<file path="src/rtl/lcd_game_pkg.sv">
// Shared character codes, LCD commands, frame FSM states and the glyph
// selection rule used when the screen is redrawn.
package lcd_game_pkg;

   localparam logic [7:0] CHR_BUNNY = 8'h06;
   localparam logic [7:0] CHR_BLOCK = 8'h02;
   localparam logic [7:0] CHR_SPACE = 8'h20;
   localparam logic [7:0] CMD_LINE1 = 8'h80;
   localparam logic [7:0] CMD_LINE2 = 8'hC0;

   localparam logic [3:0] LAST_COL  = 4'd15;

   typedef enum logic [2:0] {
      IDLE,
      ADDR1,
      ROW1,
      ADDR2,
      ROW2,
      DONE
   } frame_state_t;

   // Bunny wins over an obstacle sharing its cell; obstacles only live on the bottom row.
   function automatic logic [7:0] cell_char(
      input logic        bottom,
      input logic [3:0]  col,
      input logic [3:0]  bunny_col,
      input logic [15:0] map,
      input logic        up
   );
      logic [7:0] chr;
      chr = CHR_SPACE;
      if (bottom) begin
         if (!up && (col == bunny_col)) begin
            chr = CHR_BUNNY;
         end else if (map[col]) begin
            chr = CHR_BLOCK;
         end
      end else if (up && (col == bunny_col)) begin
         chr = CHR_BUNNY;
      end
      return chr;
   endfunction

endpackage

</file>
<file path="src/rtl/lcd_write_strobe.sv">
// One LCD write: latches data/rs on start, then drives lcd_en high for EN_HOLD
// clocks and low for EN_HOLD clocks; done marks the last low clock.
module lcd_write_strobe #(
   parameter int EN_HOLD = 1
) (
   input  logic       clk,
   input  logic       rst,
   input  logic       start,
   input  logic [7:0] data,
   input  logic       rs,
   output logic [7:0] lcd_data,
   output logic       lcd_rs,
   output logic       lcd_en,
   output logic       done
);

   localparam logic [7:0] HOLD_LAST = 8'(EN_HOLD - 1);

   logic       active;
   logic [7:0] hold_cnt;

   // A new start on the done cycle chains writes back to back with no gap.
   assign done = active && !lcd_en && (hold_cnt == HOLD_LAST);

   always_ff @(posedge clk) begin
      if (rst) begin
         active   <= 1'b0;
         lcd_en   <= 1'b0;
         hold_cnt <= 8'd0;
         lcd_data <= 8'h00;
         lcd_rs   <= 1'b0;
      end else if (start) begin
         active   <= 1'b1;
         lcd_en   <= 1'b1;
         hold_cnt <= 8'd0;
         lcd_data <= data;
         lcd_rs   <= rs;
      end else if (active) begin
         if (hold_cnt == HOLD_LAST) begin
            hold_cnt <= 8'd0;
            if (lcd_en) begin
               lcd_en <= 1'b0;
            end else begin
               active <= 1'b0;
            end
         end else begin
            hold_cnt <= hold_cnt + 8'd1;
         end
      end
   end

endmodule

</file>
<file path="src/rtl/lcd_frame_writer.sv">
// Redraws the 2x16 game screen: line-1 address, 16 top cells, line-2 address,
// 16 bottom cells, then reports frame_done and the bunny/obstacle collision.
module lcd_frame_writer
   import lcd_game_pkg::*;
#(
   parameter int EN_HOLD   = 1,
   parameter int BUNNY_COL = 1
) (
   input  logic        clk,
   input  logic        rst,
   input  logic        init_end,
   input  logic        frame_start,
   input  logic [15:0] obstacle_map,
   input  logic        bunny_up,
   output logic [7:0]  lcd_data,
   output logic        lcd_rs,
   output logic        lcd_rw,
   output logic        lcd_en,
   output logic        busy,
   output logic        frame_done,
   output logic        collision
);

   localparam logic [3:0] BCOL = 4'(BUNNY_COL);

   frame_state_t state;
   frame_state_t next_state;

   logic [3:0]  col;
   logic [3:0]  col_next;
   logic        kick;
   logic        accept;
   logic        last_write;
   logic        wr_done;
   logic        wr_start;
   logic        wr_rs;
   logic [7:0]  wr_data;
   logic [15:0] cap_map;
   logic        cap_up;

   assign lcd_rw     = 1'b0;
   assign accept     = (state == IDLE) && frame_start && init_end;
   assign last_write = (state == ROW2) && wr_done && (col == LAST_COL);
   assign col_next   = (wr_done && ((state == ROW1) || (state == ROW2))) ? col + 4'd1 : col;

   always_ff @(posedge clk) begin
      if (rst) begin
         state <= IDLE;
      end else begin
         state <= next_state;
      end
   end

   always_comb begin
      next_state = state;
      case (state)
         IDLE:  if (accept) next_state = ADDR1;
         ADDR1: if (wr_done) next_state = ROW1;
         ROW1:  if (wr_done && (col == LAST_COL)) next_state = ADDR2;
         ADDR2: if (wr_done) next_state = ROW2;
         ROW2:  if (wr_done && (col == LAST_COL)) next_state = DONE;
         DONE:  next_state = IDLE;
         default: next_state = IDLE;
      endcase
   end

   // The byte launched on a done edge belongs to the write that follows, so it
   // is selected from the next state and column rather than the current ones.
   always_comb begin
      wr_data  = 8'h00;
      wr_rs    = 1'b0;
      wr_start = kick || (wr_done && (next_state != DONE));
      case (next_state)
         ADDR1: wr_data = CMD_LINE1;
         ROW1: begin
            wr_data = cell_char(1'b0, col_next, BCOL, cap_map, cap_up);
            wr_rs   = 1'b1;
         end
         ADDR2: wr_data = CMD_LINE2;
         ROW2: begin
            wr_data = cell_char(1'b1, col_next, BCOL, cap_map, cap_up);
            wr_rs   = 1'b1;
         end
         default: begin
            wr_data = 8'h00;
            wr_rs   = 1'b0;
         end
      endcase
   end

   always_ff @(posedge clk) begin
      if (rst) begin
         col        <= 4'd0;
         kick       <= 1'b0;
         busy       <= 1'b0;
         frame_done <= 1'b0;
         collision  <= 1'b0;
         cap_map    <= 16'h0000;
         cap_up     <= 1'b0;
      end else begin
         col        <= col_next;
         kick       <= accept;
         frame_done <= last_write;
         if (kick) begin
            busy <= 1'b1;
         end else if (last_write) begin
            busy <= 1'b0;
         end
         if (accept) begin
            cap_map   <= obstacle_map;
            cap_up    <= bunny_up;
            collision <= 1'b0;
         end else if (last_write) begin
            collision <= !cap_up && cap_map[BCOL];
         end
      end
   end

   lcd_write_strobe #(
      .EN_HOLD(EN_HOLD)
   ) u_strobe (
      .clk      (clk),
      .rst      (rst),
      .start    (wr_start),
      .data     (wr_data),
      .rs       (wr_rs),
      .lcd_data (lcd_data),
      .lcd_rs   (lcd_rs),
      .lcd_en   (lcd_en),
      .done     (wr_done)
   );

endmodule

</file>
<file path="config.mk">
export PLATFORM = ihp-sg13g2
export DESIGN_NAME = lcd_frame_writer
export DESIGN_NICKNAME = d
export VERILOG_FILES = /design/src/rtl/lcd_game_pkg.sv /design/src/rtl/lcd_write_strobe.sv /design/src/rtl/lcd_frame_writer.sv
export SDC_FILE = /design/constraint.sdc
export NUM_CORES = 1
export LEC_CHECK = 0
export ABC_AREA = 1
export BUFFER_PORTS_ARGS = -buffer_cell sg13g2_buf_2
export CORE_MARGIN = 22
export CORE_UTILIZATION = 30
export DETAILED_ROUTE_END_ITERATION = 10
export GPL_TIMING_DRIVEN = 0
export PLACE_DENSITY_LB_ADDON = 0.08
export SYNTH_ARGS = -nofsm -noshare
export SYNTH_HDL_FRONTEND = slang
export SYNTH_HIERARCHICAL = 1
export SYNTH_SLANG_ARGS = --single-unit
</file>
<file path="constraint.sdc">
create_clock -name clk -period 2.85 [get_ports clk]
set_input_delay 0.57 -clock clk [delete_from_list [all_inputs] [get_ports clk]]
set_output_delay 0.57 -clock clk [all_outputs]
set_load 0.05 [all_outputs]
</file>
# After elaboration in Yosys (flattened, before gate mapping)
# Cells that the tools add are included.
[word_totals]
reg_bits = 47
in_bits = 21
[op_classes]
add_sub_neg = 2
magnitude_cmp = 1
n_eq_ne = 11
muxes = 24
reduce_logical = 25
[ops]
columns = ["op", "count"]
rows = [
  ["$pmux 8 s4", 1],
  ["$mux 6", 3],
  ["$mux 3", 5],
  ["$pmux 3 s5", 1],
  ["$eq 3x2->1 const B", 4],
  ["$logic_and 1x1->1", 12],
  ["$mux 1", 11],
  ["$add 8x1->8 const B", 1],
  ["$logic_not 8->1", 1],
  ["$mux 8", 1],
  ["$eq 3x1->1 const B", 2],
  ["$eq 3x3->1 const B", 2],
  ["$reduce_bool 2->1", 3],
  ["$reduce_or 2->1", 3],
  ["$lt 4x5->1 const B", 1],
  ["$add 4x1->4 const B", 1],
  ["$bmux 1 s4", 1],
  ["$eq 4x1->1 const B", 1],
  ["$eq 4x4->1 const B", 1],
  ["$mux 4", 1],
  ["$logic_not 3->1", 1],
  ["$ne 3x3->1 const B", 1],
  ["$logic_not 1->1", 2],
  ["$logic_or 1x1->1", 2],
  ["$reduce_and 2->1", 1],
]

# Longest topological paths before layout
# Gate-level depths: netlist (run 1).
[logic_depth]
ltp_word = 11
mapped_depth = 20
mapped_depth_nobuf = 20

# Modules after synthesis
# Netlist (run 1), hierarchy kept.
[by_module_without_submodules]
columns = ["module", "instances", "cells_each", "area_each_um2", "seq_area_each_um2"]
rows = [
  ["lcd_frame_writer", 1, 198, 2741.6, 1371.7],
  ["lcd_write_strobe", 1, 98, 1565.8, 930.8],
]

# Worst setup path before layout (run 1)
# No wires, ideal clock.
[synth_timing]
kind = "reg2reg"
start = "reg u_strobe.hold_cnt[0]"
end = "reg u_strobe.lcd_data[1]"
t_arrival_ns = 1.519
path_slack_ns = 1.203
path_stages_with_launch = 21
n_path_buf = 0
path_cell_list = "dfrbpq_1 nor2_1 nand3_1 nor2_1 nand2b_1 nor2b_1 nand2_1 inv_1 nand3_1 nand2_1 nand2_2 inv_1 nand3_1 nand3_1 nand2_1 nand2_2 nand3_1 nand2_1 nand2_1 inv_1 a21oi_1"
[synth_between]
elab_chain_cells = 9
elab_cells_between_ends = 26
classes_between = "eq/ne: 6; mux: 12; reduce/logical: 8"
[synth_rtl]
columns = ["element", "line", "rtl"]
rows = [
  ["start: declaration", "lcd_write_strobe.sv:20", "logic [7:0] hold_cnt;"],
  ["start signal: assignment", "lcd_write_strobe.sv:47", "hold_cnt <= hold_cnt + 8'd1;"],
  ["$logic_not 8->1 (*)", "lcd_write_strobe.sv:23", "assign done = active && !lcd_en && (hold_cnt == HOLD_LAST);"],
  ["$logic_and 1x1->1 (*)", "lcd_write_strobe.sv:23", ""],
  ["named net wr_done", "lcd_frame_writer.sv:34", "logic wr_done;"],
  ["$logic_and 1x1->1", "lcd_frame_writer.sv:44", "assign col_next = (wr_done && ((state == ROW1) || (state == ROW2))) ? col + 4'd1 : col;"],
  ["$mux 4", "lcd_frame_writer.sv:44", ""],
  ["$bmux 1 s4", "lcd_game_pkg.sv:35", "end else if (map[col]) begin"],
  ["$mux 1 (not written as such)", "lcd_game_pkg.sv:35", ""],
  ["$mux 6", "lcd_game_pkg.sv:35", ""],
  ["$mux 6", "lcd_game_pkg.sv:33", "if (!up && (col == bunny_col)) begin"],
  ["$pmux 8 s4 (*)", "lcd_frame_writer.sv:73", "case (next_state)"],
  ["named net wr_data[1]", "lcd_frame_writer.sv:37", "logic [7:0] wr_data;"],
  ["end signal: assignment", "lcd_write_strobe.sv:36", "lcd_data <= data;"],
  ["end: declaration", "lcd_write_strobe.sv:11", "output logic [7:0] lcd_data,"],
]
# Mark *: on every way through the listed nets, which the timed path passes. The rest lies on a longest branch. The select of a mux whose other input is x is not followed.
# A chain may end at the register's enable or synchronous reset.

# Worst setup path after layout (run 1)
# Ends and elaborated chain as after synthesis.

==> flow_metrics.py, run 1 <==
metrics = {
    "timing": {
        "max_freq_ghz": 0.435,
        "fin_skew_ns": 0.00474,
        "fin_crit_sh": 0.808,
        "max_slew_margin": 0.898,
        "rsz0062_at_grt": "false",
        "fin_setup_tns_ns": 0,
        "hold_viol_final": 0,
        "worst_pin_slew_ns": 0.256,
        "setup_viol": 0,
        "period_minus_slack_ns": 2.30,
        "drv_fanout": 0,
        "drv_slew": 0,
    },
    "logic_synthesis": {
        "synth_top_area_cell": "dfrbpq_1",
        "seq_area_frac_synth": 0.535,
        "yosys-top-cells-count": "51 x nand2_1, 50 x inv_1, 47 x dfrbpq_1, 29 x o21ai_1, 26 x nand3_1",
        "synthesis.area_um2": 4310,
        "synthSimpleGateAreaFrac": 0.275,
        "ys_warn_count": 4,
        "synth_comb_area_leader": "simple AND/OR/NAND/NOR gates",
        "synth-seq-cells": 47,
        "synth.avg_cell_area_um2": 14.6,
        "synthFlopType": "dfrbpq_1",
        "synth.most_common_cell": "nand2_1",
        "synth_area_leaders": "dfrbpq_1 53%, nand2_1 8.6%, inv_1 6.3%",
        "synth_compound_area_frac": 0.102,
        "yosys.area.top_type_share": 0.535,
        "ys_types": 27,
        "synthMuxAreaShare": 0,
        "synth_xor_area_frac": 0.00337,
        "syn_inst": 296,
    },
    "grt": {
        "grt_overflow": 0,
        "metal2_usage": 0.106,
        "grt_util_metal4": 0,
        "grt_antenna_before_repair": 0,
        "grt.metal3_usage": 0.0706,
        "grt_pass1_vias": 2132,
        "grt_pass1_wl_um": 12900,
        "grt_max_degree": 9,
        "grt.busiest_layer": "Metal2",
        "grt_util_all_layers": 0.0431,
    },
    "critical_path": {
        "reg2reg_slack_ns": 0.55,
        "start_kind": "register",
        "crit_chain": "nor2_1 -> nand3_1 -> nor2_1 -> nand2b_1 -> nor2b_1 -> nand2_1 -> inv_1 -> nand2_2 -> buf_1 -> nand2_2 -> buf_1 -> nand2_1 -> nand2_1 -> nand2_1 -> nand3_1 -> nand3_1 -> nand3_1 -> nand2_1 -> nand2_1 -> inv_1 -> a21oi_1",
        "r2r_start": "u_strobe/hold_cnt[0]$_SDFFE_PP0P_",
        "rr_worst_depth": 21,
        "crit_buf_inv": 4,
        "cp.arrival_ns": 2.41,
        "cp.required_ns": 2.96,
        "cp-end-kind": "register",
        "worstSetupPathType": "register to register",
        "crit_top_cell": "nand2_1",
        "slowest_stage": "nor2b_1",
        "critPathMaxStageDelay_ns": 0.22,
        "reg2reg_to": "u_strobe/lcd_data[1]$_SDFFE_PP0P_",
        "critical_path.top_delay_family": "simple AND/OR/NAND/NOR gates",
        "crit_fanout": 8,
    },
    "power_and_ir_drop": {
        "power.density_nw_per_um2": 256,
        "power_leakage_nw": 565,
        "p_seq_frac": 0.711,
        "power_frac_comb": 0.089,
        "swShare": 0.181,
        "p_clk_frac": 0.200,
        "power_mw": 1.33,
        "switching_power_mw": 0.240,
        "ir_worst_vdd_mv": 2.08,
        "p_int_mw": 1.08,
    },
    "die": {
        "coreArea_um2": 14000,
        "fp.dieW_um": 164,
        "start_util": 0.308,
        "tap_cells": 0,
        "io_pins": 35,
        "fp.dieH_um": 164,
        "die_area_um2": 26800,
        "rows": 31,
    },
    "run": {
        "max-cap-violations": 0,
    },
    "placement": {
        "dp_hpwl_um": 6200,
        "io_buffers": 33,
        "routabilityCongestion": 0.490,
    },
    "cts": {
        "cts-root-buf": "buf_4",
        "cts-hold-fix-buffers": 0,
        "clockBufferDepth": 2,
        "clock_latency_ns": 0.24,
        "cts.repair.resized": 0,
        "cts_tree": "done",
        "htree_levels": 3,
        "path_clk_slew_ns": 0.05,
        "cts_setup_buffers": 0,
        "numCtsBuffers": 9,
        "clock_sinks": 47,
    },
    "drt": {
        "vias_per_cell": 4.87,
        "first_pass_iters": 4,
        "drtIter0Drc": 52,
        "vias": 1938,
        "wl_metal4_um": 22,
        "drc_errors": 0,
        "wl_metal2_um": 4320,
        "metal3WireLength_um": 3600,
        "ant_nets": 0,
        "routed_wl_um": 7940,
        "wire_per_inst_um": 19.9,
    },
    "min_path": {
        "hold_depth": 2,
        "hold_end": "busy$_SDFFE_PP0P_",
        "min_path_type": "register to register",
        "min_from": "kick$_SDFF_PP0_",
    },
    "final_layout": {
        "area_delta_synth_final_pct": 20.1,
        "nets": 420,
        "num_antenna_cells": 0,
        "drive_above_1_share": 0.158,
        "utilization": 0.369,
    },
    "status": {
        "status": "complete, no violations",
    },
}
[power by group through the flow]
stage | logic [mW] | clock network [mW] | registers, mW
3_5_place_dp | 0.119 | 0 | 0.955
2_1_floorplan | 0.0537 | 0 | 0.977
4_1_cts | 0.120 | 0.278 | 0.942
6_report | 0.118 | 0.265 | 0.943
5_1_grt | 0.133 | 0.301 | 0.944
3_3_place_gp | 0.115 | 0 | 0.955
[sequential cells by signal (all words and copies together), names as in the netlist]
register	flops
state	3
collision	1
cap_up	1
u_strobe/lcd_rs	1
u_strobe/active	1
busy	1
u_strobe/hold_cnt	8
u_strobe/lcd_data	8
col	4
kick	1
cap_map	16
frame_done	1
u_strobe/lcd_en	1
[cell usage in the layout (no fill, tap or decap)]
cell | synthesis | layout
nand2b_1 | 2 | 2
nand2_1 | 51 | 51
xor2_1 | 1 | 1
a21oi_1 | 18 | 18
nor2_1 | 24 | 24
inv_1 | 50 | 51
buf_2 | 1 | 34
nor2b_1 | 3 | 3
nand4_1 | 3 | 3
inv_2 | 1 | 1
nor3_2 | 1 | 1
nor2b_2 | 1 | 1
tiehi | 2 | 47
nor3_1 | 9 | 9
nor2_2 | 2 | 2
tielo | 1 | 4
nand3_1 | 26 | 26
nor4_2 | 2 | 2
and3_1 | 1 | 1
a21o_1 | 1 | 1
and2_1 | 1 | 1
and2_2 | 1 | 1
buf_1 | 6 | 17
o21ai_1 | 29 | 29
dfrbpq_1 | 47 | 47
buf_4 | 0 | 9
inv_4 | 1 | 1
nand2_2 | 11 | 11
[stage by stage]
step	setup WS, ns	hold WS, ns	area [um2]	instances
5_1_grt	0.204	0.311	5170	398
3_3_place_gp	0.745	0.276	4960	377
4_1_cts	0.484	0.287	5170	398
2_1_floorplan	1.20	0.261	4660	344
6_report	0.549	0.285	5170	398
3_5_place_dp	0.511	0.275	5030	388
[per-layer routing]
metal,part of all wire,up-vias
Metal5,0,-
Metal1,-,1127
Metal4,0.0028,0
Metal2,0.54,805
Metal3,0.45,6
[worst min-delay path, delay by kind of cell (launching register included)]
kind,cells,cell delay (ns)
compound gates,1,0.04
flops,1,0.18
simple gates,1,0.03
[layout make-up]
class / instances / area [um2]
Buffer: 7 / 52.6
Clock buffer: 9 / 131
Clock inverter: 1 / 5.44
Fill cell: 932 / 8830
Inverter: 52 / 290
Multi-Input combinational cell: 187 / 1640
Sequential cell: 47 / 2300
Tie cell: 51 / 370
Timing Repair Buffer: 44 / 379
[cell families after synthesis]
logic type | Yosys count
AND/OR/NAND/NOR | 138
buffers and inverters | 59
AO/OA/AOI/OAI | 48
flip-flops | 47
other | 3
XOR/XNOR | 1
[how the worst max path moves through the flow]
| stage | startpoint | end | slack [ns] | depth (start not counted) |
|---|---|---|---|---|
| after floorplan | u_strobe/hold_cnt[0]$_SDFFE_PP0P_ | u_strobe/lcd_data[1]$_SDFFE_PP0P_ | 1.20 | 20 |
| final | u_strobe/hold_cnt[0]$_SDFFE_PP0P_ | u_strobe/lcd_data[1]$_SDFFE_PP0P_ | 0.55 | 21 |
| after global placement | u_strobe/hold_cnt[0]$_SDFFE_PP0P_ | u_strobe/lcd_data[1]$_SDFFE_PP0P_ | 0.75 | 19 |
| after global routing | u_strobe/hold_cnt[0]$_SDFFE_PP0P_ | u_strobe/lcd_data[1]$_SDFFE_PP0P_ | 0.20 | 21 |
| after CTS | u_strobe/hold_cnt[5]$_SDFFE_PP0P_ | u_strobe/lcd_data[1]$_SDFFE_PP0P_ | 0.48 | 21 |
| after detailed placement | u_strobe/hold_cnt[5]$_SDFFE_PP0P_ | u_strobe/lcd_data[1]$_SDFFE_PP0P_ | 0.51 | 21 |
(Power assumes the default switching activity.)
==> inputs of run 2 (changes only) <==
==> constraint.sdc (replaced) <==
create_clock -name clk -period 2.3 [get_ports clk]
set_input_delay 0.46 -clock clk [delete_from_list [all_inputs] [get_ports clk]]
set_output_delay 0.46 -clock clk [all_outputs]
set_load 0.05 [all_outputs]
==> run 2 against run 1 <==
Compared with the run above: via count increased by 0.62%; critical endpoint is now u_strobe/lcd_en$_SDFFE_PP0P_; register-to-register slack worse by 0.26 ns; sequential power grew 24%; count of clock-buffer cells in the layout did not move; critical path depth is 6 lower; wire length is 0.42% higher; final cell count grew 0.75%; highest routed layer unchanged; core utilization rose by 0.35 points; sequential share of layout area down 0.42 points.
==> flow_metrics.py, run 2 (synthesis results as in run 1) <==
metrics = {
    "timing": {
        "drv_fanout": 0,
        "hold_viol_final": 0,
        "period_minus_slack_ns": 2.02,
        "fin_setup_tns_ns": 0,
        "setup_viol": 0,
        "max_slew_margin": 0.907,
        "drv_slew": 0,
        "whs_ns": 0.285,
        "worst_pin_slew_ns": 0.233,
        "fin_skew_ns": 0.00533,
        "rsz0062_at_grt": "false",
        "max_freq_ghz": 0.496,
        "fin_crit_sh": 0.876,
    },
    "power_and_ir_drop": {
        "power_leakage_nw": 562,
        "power.density_nw_per_um2": 315,
        "ir_worst_vdd_mv": 2.58,
    },
    "die": {
        "io_pins": 35,
        "coreArea_um2": 14000,
        "rows": 31,
        "die_area_um2": 26800,
        "tap_cells": 0,
        "start_util": 0.308,
        "fp.dieH_um": 164,
        "fp.dieW_um": 164,
    },
    "placement": {
        "dp_cells": 388,
        "dp_hpwl_um": 6200,
        "io_buffers": 33,
        "routabilityCongestion": 0.490,
    },
    "drt": {
        "drtIter0Drc": 58,
        "vias_per_cell": 4.86,
        "wl_metal2_um": 4310,
        "drc_errors": 0,
        "metal3WireLength_um": 3610,
        "vias": 1950,
        "ant_nets": 0,
        "wire_per_inst_um": 19.9,
        "first_pass_iters": 4,
        "wl_metal4_um": 51,
        "routed_wl_um": 7970,
    },
    "grt": {
        "grt_pass1_vias": 2132,
        "grt_overflow": 0,
        "grt_max_degree": 9,
        "grt_util_all_layers": 0.0431,
        "grt_pass1_wl_um": 12900,
        "grt_antenna_before_repair": 0,
    },
    "final_layout": {
        "area_delta_synth_final_pct": 21.2,
        "nets": 423,
        "top_register": "cap_map",
        "drive_above_1_share": 0.172,
        "largest_reg_flops": 16,
        "num_antenna_cells": 0,
        "layout_commonest_cell": "inv_1",
        "utilization": 0.373,
        "most-common-layout-cells": "51 x inv_1, 49 x nand2_1, 47 x dfrbpq_1, 47 x tiehi, 35 x buf_2",
        "final_cells": 401,
        "reg.largest.list": "cap_map (16), u_strobe/hold_cnt (8), u_strobe/lcd_data (8)",
    },
    "cts": {
        "numCtsBuffers": 9,
        "clockBufferDepth": 2,
        "clock_latency_ns": 0.24,
        "path_clk_slew_ns": 0.05,
        "clock_sinks": 47,
        "htree_levels": 3,
        "cts-root-buf": "buf_4",
        "cts_tree": "done",
    },
    "critical_path": {
        "cp.required_ns": 2.42,
        "cp.arrival_ns": 2.14,
        "reg2reg_slack_ns": 0.28,
        "crit_fanout": 8,
        "worstSetupPathType": "register to register",
        "start_kind": "register",
        "cp-end-kind": "register",
    },
    "run": {
        "max-cap-violations": 0,
    },
    "status": {
        "status": "complete, no violations",
    },
    "min_path": {
        "min_path_type": "register to register",
    },
}
[run 2: cell count changes in the layout (fill, tap and decap cells not counted), sizes merged]
cell  change
buf       +3
[run 2: path summary, 6_finish.rpt]
kind                                     startpoint                      endpoint  depth (start not counted)
hold reg to reg                     kick$_SDFF_PP0_             busy$_SDFFE_PP0P_                          2
setup / recovery  u_strobe/hold_cnt[0]$_SDFFE_PP0P_  u_strobe/lcd_en$_SDFFE_PP0P_                         15
hold / removal                      kick$_SDFF_PP0_             busy$_SDFFE_PP0P_                          2
setup reg to reg  u_strobe/hold_cnt[0]$_SDFFE_PP0P_  u_strobe/lcd_en$_SDFFE_PP0P_                         15
[run 2: power breakdown]
group	internal, mW	switching, mW
sequential	1.15	0.0150
clock	0.145	0.182
combinational	0.0482	0.101
[run 2: metal layers]
layer | global-route usage | part of all wire
Metal2 | 0.106 | 0.54
Metal5 | 0 | 0
Metal4 | 0 | 0.0064
Metal3 | 0.0706 | 0.45
[run 2: through the flow]
stage / power [mW] / setup WS [ns] / instance area, um2
after global routing: 1.71 / 0.0184 / 5220
after global placement: 1.33 / 0.195 / 4960
after CTS: 1.66 / 0.0450 / 5170
after detailed placement: 1.33 / -0.0392 / 5030
final: 1.65 / 0.285 / 5220
after floorplan: 1.28 / 0.653 / 4660
[run 2: worst max-delay path: stages (launching register included)]
cell,delay [ns]
dfrbpq_1,0.21
nor2_1,0.07
nand3_1,0.07
nor2_1,0.09
nand2b_1,0.10
nor2b_2,0.14
nand2_2,0.09
nor4_2,0.17
nand2_2,0.13
a21o_1,0.14
buf_2,0.10
buf_1,0.16
buf_1,0.14
buf_2,0.14
inv_1,0.06
a21oi_1,0.06
[run 2: cell type report]
cell class | instances | area (um2)
tie | 51 | 370
sequential | 47 | 2300
timing repair buffer | 47 | 417
inverter | 52 | 290
clock inverter | 1 | 5.44
fill | 934 | 8790
multi-input combinational | 187 | 1650
buffer | 7 | 52.6
clock buffer | 9 | 131
[run 2: what timing repair did]
item / in CTS / in global routing
hold buffers: 0 / 0
hold endpoints to repair: 0 / 0
setup endpoints to repair: 2 / 9
gates resized for setup: 1 / 7
setup buffers: 0 / 3
